## config.mk

```make
export PLATFORM = asap7
export DESIGN_NAME = record_arbiter
export DESIGN_NICKNAME = d
export VERILOG_FILES = /design/src/rtl/record_arbiter.sv
export SDC_FILE = /design/constraint.sdc
export NUM_CORES = 1
export LEC_CHECK = 0
export ABC_CLOCK_PERIOD_IN_PS = 380
export CAP_MARGIN = 20
export CORE_ASPECT_RATIO = 1.5
export CORE_MARGIN = 2
export CORE_UTILIZATION = 39
export CORNER = TC
export CTS_CLUSTER_DIAMETER = 50
export CTS_CLUSTER_SIZE = 28
export DETAILED_ROUTE_END_ITERATION = 16
export DONT_BUFFER_PORTS = 1
export SYNTH_ARGS = -nofsm -noshare
export SYNTH_HDL_FRONTEND = slang
export SYNTH_SLANG_ARGS = --single-unit
```

## constraint.sdc

```tcl
# times in ps, capacitances in fF
create_clock -name clk -period 380 [get_ports clk]
set_input_delay 38 -clock clk [delete_from_list [all_inputs] [get_ports clk]]
set_output_delay 38 -clock clk [all_outputs]
set_load 0.5 [all_outputs]
```

## src/rtl/record_arbiter.sv

```systemverilog
// Two-source record arbiter feeding a single host-bound sample path.
// Source 0 wins by default; source 1 is guaranteed a slot after BURST back-to-back source 0 grants.
module record_arbiter #(
  parameter int unsigned WIDTH = 48,
  parameter int unsigned BURST = 4,
  parameter int unsigned CNT_W = 32
) (
  input  logic             clk,
  input  logic             reset_n,
  input  logic             enable,

  input  logic             src0_rdy,
  input  logic [WIDTH-1:0] src0_sample,
  output logic             src0_req,

  input  logic             src1_rdy,
  input  logic [WIDTH-1:0] src1_sample,
  output logic             src1_req,

  output logic             out_rdy,
  output logic [WIDTH-1:0] out_sample,
  output logic             out_src,
  input  logic             out_req,

  output logic [CNT_W-1:0] gnt_cnt0,
  output logic [CNT_W-1:0] gnt_cnt1
);

  localparam logic [7:0] BurstMax = 8'(BURST);

  logic [7:0]       burst_q, burst_d;
  logic             out_rdy_q;
  logic [WIDTH-1:0] out_sample_q;
  logic             out_src_q;
  logic [CNT_W-1:0] gnt_cnt0_q, gnt_cnt1_q;

  logic slot_free;
  logic can_grant;
  logic starved;
  logic grant0;
  logic grant1;

  // Grants are gated by reset so no source is popped while reset is held.
  always_comb begin
    slot_free = ~out_rdy_q | out_req;
    can_grant = reset_n & enable & slot_free;
    starved   = (burst_q >= BurstMax);
    grant0    = can_grant & src0_rdy & (~src1_rdy | ~starved);
    grant1    = can_grant & src1_rdy & (~src0_rdy | starved);
  end

  // Burst counter tracks source 0 wins while source 1 waits; frozen while disabled.
  always_comb begin
    burst_d = burst_q;
    if (enable) begin
      if (!src1_rdy) begin
        burst_d = 8'd0;
      end else if (grant1) begin
        burst_d = 8'd0;
      end else if (grant0 && !starved) begin
        burst_d = burst_q + 8'd1;
      end
    end
  end

  always_ff @(posedge clk) begin
    if (!reset_n) begin
      burst_q      <= 8'd0;
      out_rdy_q    <= 1'b0;
      out_sample_q <= '0;
      out_src_q    <= 1'b0;
      gnt_cnt0_q   <= '0;
      gnt_cnt1_q   <= '0;
    end else begin
      burst_q <= burst_d;
      if (grant0) begin
        out_rdy_q    <= 1'b1;
        out_sample_q <= src0_sample;
        out_src_q    <= 1'b0;
        gnt_cnt0_q   <= gnt_cnt0_q + CNT_W'(1);
      end else if (grant1) begin
        out_rdy_q    <= 1'b1;
        out_sample_q <= src1_sample;
        out_src_q    <= 1'b1;
        gnt_cnt1_q   <= gnt_cnt1_q + CNT_W'(1);
      end else if (out_req) begin
        out_rdy_q <= 1'b0;
      end
    end
  end

  assign src0_req   = grant0;
  assign src1_req   = grant1;
  assign out_rdy    = out_rdy_q;
  assign out_sample = out_sample_q;
  assign out_src    = out_src_q;
  assign gnt_cnt0   = gnt_cnt0_q;
  assign gnt_cnt1   = gnt_cnt1_q;

endmodule

```

==> flow_summary.ini, run 1 <==
[outcome]
outcome = complete, no violations

[synth]
synth_ff_type = DFFHQNx1_ASAP7_75t_R
yosys.cell_count.top_type = INVx1_ASAP7_75t_R
synth_seq_area_share_pct = 38.5
syn-mean-instance-area_um2 = 0.119
synth_common_cells = INVx1_ASAP7_75t_R, DFFHQNx1_ASAP7_75t_R, OR3x1_ASAP7_75t_R, AND2x2_ASAP7_75t_R, AO21x1_ASAP7_75t_R
synth_top_cell_area_share_pct = 38.5
ys_ff_latch = 122
async_s_r_ff_share_synth_pct = 0
yosys.area.top_type = DFFHQNx1_ASAP7_75t_R
ys.warnings.count = 1
post_synthesis_cell_type_count = 25
syn_inst = 776
netlist_top_cells_area = DFFHQNx1_ASAP7_75t_R, OR3x1_ASAP7_75t_R, AND2x2_ASAP7_75t_R, OA211x2_ASAP7_75t_R, INVx1_ASAP7_75t_R
synth.cell_area_um2 = 92.4
post_synth_net_total = 878

[setup_path]
setup.worst_path.end_class = register
cpMostUsedCell = BUFx2_ASAP7_75t_R
slowest_delay_ps = 58
crit_path_from = burst_q[4]
cpLargestDelayFamily = simple AND/OR/NAND/NOR gates
path_max_fanout = 53
cp_cell_sequence = AND4x1 -> AO21x1 -> NAND2x1 -> BUFx3 -> AND2x2 -> BUFx2 -> OA211x2 -> BUFx2
worst_path_arrival_ps = 428
required_time_reported_for_the_critical_path_endpoint_ps = 458
r2r-end = out_sample[5]
critPathBufInv = 3
timing.setup.critical_path_class = register to register
cell_count_of_the_worst_reg_to_reg_path = 8
crit_path_start_kind = register
rr_startpoint = burst_q[4]
r2r_slack_ps = 30
critical_path.slowest_cell = DFFHQNx1_ASAP7_75t_R

[global_route]
globalRouteTotalUtil_pct = 7.88
grtUsagem4_pct = 4.72
overflow = 0
wire_length_of_the_first_global_routing_pass_mm = 3.84
gr_util_m3_pct = 14.9
grt_busiest_layer = M2
grt.m2_usage_pct = 16.3
grt_pass1_vias = 6788
grt_max_degree = 121

[die]
floorplan.die.width_um = 16.6
floorplan.io_pins = 218
initial_util_pct = 39.7
die_y_um = 22.8
core_area_um2 = 232
placement_rows = 69
dieArea_um2 = 378

[worst_hold_path]
hold-path-endpoint = out_sample[32]
holdCritStartpoint = src0_sample[32]
hold_path_depth = 3
timing.hold.worst.class = primary input to register

[route]
wl_mm = 2.55
routedLengthm2_um = 921
detailroute.via_count = 7446
drt_first_pass_iters = 4
avgRoutedWirePerCell_um = 2.49
detailroute.wirelength.m3_mm = 1.15
route.antenna.remaining_nets = 0
drc = 0
route.detailed.vias_per_inst = 7.29
drt_iter0_markers = 145
wl_m4_um = 361

[placed_design]
dpl_cell_area_um2 = 94.0
post-place-ws_ps = 37.0
gp_congestion = 0.568
placement.io_buffers = 0
post-dp-hpwl_mm = 1.84

[sta]
timing.slew.headroom_pct = 45.2
post-route-worst-setup-slack_ps = 30.1
max_freq_mhz = 2860
worstMarginPinSlew_ps = 175
final.setup_skew_ps = 5.67
rsz0062_at_grt = no
fin_crit_sh_pct = 92.1
timing.setup.tns_ps = 0
timing.final.hold_violations = 0
setup_viol_count_final = 0
report.final.slew_viol_count = 0
fin_crit_ps = 350

[layout]
filler_cell_count = 1145
num_antenna_cells = 0
final_area_um2 = 109
post_route_cells_drive_above_1_share_pct = 38.3
final_net_count = 973
area_growth_pct = 18.4

[cts]
cts_tree = done
cts_root_buf = BUFx4_ASAP7_75t_R
worst_skew_pair.late_latency_ps = 85
tritoncts_num_sinks = 122
cts-buffers-inserted = 17
ctsHtreeMaxLevel = 4
clockBufferDepth = 2
clkTransAtPathRegs_ps = 15

[power_and_ir_drop]
total_leakage_power_uw = 0.103
power.density_cell_area_nw_per_um2 = 9760
vdd_drop_max_mv = 3.08

[run]
maxCapViolations = 0
[final cells by class]
cell class / count / area [um2] / area share [%]
Multi-Input combinational cell: 482 / 47.8 / 43.7
Sequential cell: 122 / 35.6 / 32.5
Timing Repair Buffer: 123 / 9.45 / 8.64
Clock buffer: 29 / 6.78 / 6.20
Inverter: 125 / 5.48 / 5.01
Tap cell: 138 / 4.02 / 3.68
Clock inverter: 3 / 0.219 / 0.200
[cell usage in the layout, fill, tap and decap left out, types with 27 or more instances in the layout]
cell / netlist / routed
BUFx2_ASAP7_75t_R: 45 / 114
INVx1_ASAP7_75t_R: 125 / 124
OAI21x1_ASAP7_75t_R: 27 / 27
OR3x1_ASAP7_75t_R: 98 / 98
AO21x1_ASAP7_75t_R: 56 / 56
AND2x2_ASAP7_75t_R: 79 / 79
OR4x1_ASAP7_75t_R: 32 / 32
AND3x1_ASAP7_75t_R: 36 / 36
DFFHQNx1_ASAP7_75t_R: 122 / 122
OA211x2_ASAP7_75t_R: 53 / 53
[worst reg2reg max path, stage by stage, from the launching register on]
cell                  delay, ps
DFFHQNx1_ASAP7_75t_R         58
AND4x1_ASAP7_75t_R           48
AO21x1_ASAP7_75t_R           32
NAND2x1_ASAP7_75t_R          16
BUFx3_ASAP7_75t_R            53
AND2x2_ASAP7_75t_R           67
BUFx2_ASAP7_75t_R            19
OA211x2_ASAP7_75t_R          30
BUFx2_ASAP7_75t_R            21
[per-layer routing]
layer | up-vias | share of wire [%]
M1 | 2825 | -
M2 | 3902 | 36
M3 | 604 | 45
M4 | 113 | 14
M5 | 2 | 4.6
M6 | 0 | 0
M7 | - | 0
[logic make-up (layout without fill, tap and decap cells)]
group	Yosys count	in the layout	share of synthesized area [%]
DFF	122	122	38.5
xor gates and xnor gates	23	23	3.99
and+or+nand+nor	311	311	30.8
AOI/OAI and AO/OA	148	148	17.0
buffers and inverters	172	280	9.73
[report_power, final]
group          internal, uW  switching, uW  leakage [uW]
sequential              400           4.26        0.0270
combinational          65.1           50.4        0.0659
clock                   380            167        0.0106
[flip-flops by register name, summed over array words and instances, names as in the netlist]
signal,flops
out_sample,48
out_rdy,1
out_src,1
gnt_cnt0,32
gnt_cnt1,32
burst_q,8
[how the worst max path moves through the flow]
stage / endpoint / cells after the start / slack, ps
after floorplan: gnt_cnt0[22] / 7 / 61
after global placement: gnt_cnt0[23] / 5 / 43
after detailed placement: gnt_cnt0[23] / 5 / 37
after CTS: out_sample[5] / 8 / 35
after global routing: out_sample[5] / 8 / 20
final: out_sample[5] / 8 / 30
[through the flow]
stage	util, %	cells	hold slack (ps)	power, uW
floorplan	-	776	53.1	497
global placement	40.4	877	51.1	500
detailed placement	40.4	877	54.3	501
CTS	46.8	1015	0.783	1070
global route	47.0	1022	-0.354	1090
finish	47.0	1022	6.08	1070
[what timing repair did]
action	4_1_cts	5_1_grt
hold buffers	106	7
endpoints found under the hold margin	122	7
setup buffers	0	0
(Power assumes the default switching activity.)
==> inputs of run 2 (changes only) <==
Settings changed: ABC_AREA from default to 0, MAX_ROUTING_LAYER from default to M5.
==> run 2 against run 1 <==
  * Critical path depth decreased by 3
  * Utilization shrank 0.64 points
  * Worst hold slack worse by 0.21 ps
  * Critical path type unchanged
  * Largest power group unchanged
==> flow_summary.ini, run 2 (synthesized netlist as in run 1, its figures left out) <==
[global_route]
grt_pass1_vias = 6859
wire_length_of_the_first_global_routing_pass_mm = 3.85
globalRouteTotalUtil_pct = 10.3
grt_max_degree = 121
overflow = 0

[placed_design]
placement.io_buffers = 0
post-dp-hpwl_mm = 1.85
gp_congestion = 0.621

[setup_path]
r2r_slack_ps = 35
required_time_reported_for_the_critical_path_endpoint_ps = 449
path_max_fanout = 12
timing.setup.critical_path_class = register to register
setup.worst_path.end_class = register
crit_path_start_kind = register
crit_path_from = gnt_cnt0[0]
worst_path_arrival_ps = 414
rr_startpoint = gnt_cnt0[0]

[sta]
timing.slew.headroom_pct = 47.8
final.setup_skew_ps = 5.75
report.final.slew_viol_count = 0
max_freq_mhz = 2900
worstMarginPinSlew_ps = 167
rsz0062_at_grt = no
fin_crit_sh_pct = 90.8
timing.final.hold_violations = 0
fin_crit_ps = 345
timing.setup.tns_ps = 0
setup_viol_count_final = 0

[cts]
postCtsSetupRepairBufs = 0
clockBufferDepth = 2
clkTransAtPathRegs_ps = 15
tritoncts_num_sinks = 122
worst_skew_pair.late_latency_ps = 84
cts-buffers-inserted = 17
cts_tree = done
ctsHtreeMaxLevel = 4
cts_root_buf = BUFx4_ASAP7_75t_R

[layout]
seqCellArea_um2 = 35.6
commonest_non_fill_non_tap_cell_in_the_layout = INVx1_ASAP7_75t_R
filler_cell_count = 1141
final_net_count = 965
area_growth_pct = 16.8
largest_register_ff_count = 48
num_antenna_cells = 0
multiInputGateArea_um2 = 47.8
post_route_cells_drive_above_1_share_pct = 37.8
layout.cells.most_common_list = INVx1_ASAP7_75t_R, DFFHQNx1_ASAP7_75t_R, BUFx2_ASAP7_75t_R

[route]
drt_iter0_markers = 183
avgRoutedWirePerCell_um = 2.50
route.antenna.remaining_nets = 0
drc = 0
routedLengthm2_um = 865
route.detailed.vias_per_inst = 7.32
wl_m4_um = 394
drt_first_pass_iters = 4
wl_mm = 2.54
detailroute.wirelength.m3_mm = 1.17
detailroute.via_count = 7424

[power_and_ir_drop]
total_leakage_power_uw = 0.101
p_total_uw = 1000
power.density_cell_area_nw_per_um2 = 9270
vdd_drop_max_mv = 3.64

[outcome]
outcome = complete, no violations

[worst_hold_path]
holdCritStartpoint = src0_sample[4]
timing.hold.worst.class = primary input to register

[die]
dieArea_um2 = 378
die_y_um = 22.8
placement_rows = 69
initial_util_pct = 39.7
floorplan.io_pins = 218
floorplan.die.width_um = 16.6
core_area_um2 = 232

[run]
maxCapViolations = 0
run 2: cell types whose count changed in the layout (fill, tap and decap cells not counted), sizes merged:
cell  delta
BUF     -10
INV      +2
run 2: final timing paths:
check	end	cells past startpoint
worst max-delay path	gnt_cnt0[23]	5
worst max register to register	gnt_cnt0[23]	5
worst min register to register	gnt_cnt1[31]	1
worst min-delay path	out_sample[4]	3
run 2: critical path: stages (launching register included):
cell and delay, ps:
DFFHQNx1_ASAP7_75t_R 69, OR5x1_ASAP7_75t_R 73, OR4x1_ASAP7_75t_R 50, OR4x1_ASAP7_75t_R 79
OAI21x1_ASAP7_75t_R 26, AND3x2_ASAP7_75t_R 30
run 2: timing repair:
item | in CTS | in global routing
endpoints found under the setup margin | 0 | 0
hold endpoints to repair | 122 | 3
hold buffers | 102 | 3
run 2: cell type report:
cell class / instances / share of cell area (%)
multi-input combinational: 482 / 44.3
sequential: 122 / 33.0
timing repair buffer: 115 / 8.22
clock buffer: 27 / 5.26
inverter: 125 / 5.08
tap: 138 / 3.73
clock inverter: 5 / 0.392
run 2: routing by layer:
| metal | up-vias | part of all wire [%] | GRT usage (%) |
|---|---|---|---|
| M5 | 0 | 4.3 | 2.69 |
| M1 | 2809 | - | - |
| M7 | - | 0 | - |
| M4 | 98 | 16 | 5.43 |
| M6 | 0 | 0 | - |
| M3 | 594 | 46 | 15.3 |
| M2 | 3923 | 34 | 15.6 |
run 2: report_power, final:
group	total, uW	internal, uW	switching, uW	leakage (uW)
clock	481	316	166	0.00900
sequential	404	400	4.31	0.0270
combinational	114	63.9	50.0	0.0653
total	1000	780	220	0.101
run 2: metrics by stage:
stage	hold WS [ps]	utilization (%)	setup slack (ps)	std cells	instance area [um2]
5_1_grt	0.0580	46.4	28.3	1014	108
3_5_place_dp	54.2	40.4	38.5	877	94.0
2_1_floorplan	53.1	-	61.2	776	92.3
3_3_place_gp	51.3	40.4	43.3	877	94.0
6_report	5.88	46.4	35.1	1014	108
4_1_cts	1.12	46.3	39.6	1011	108
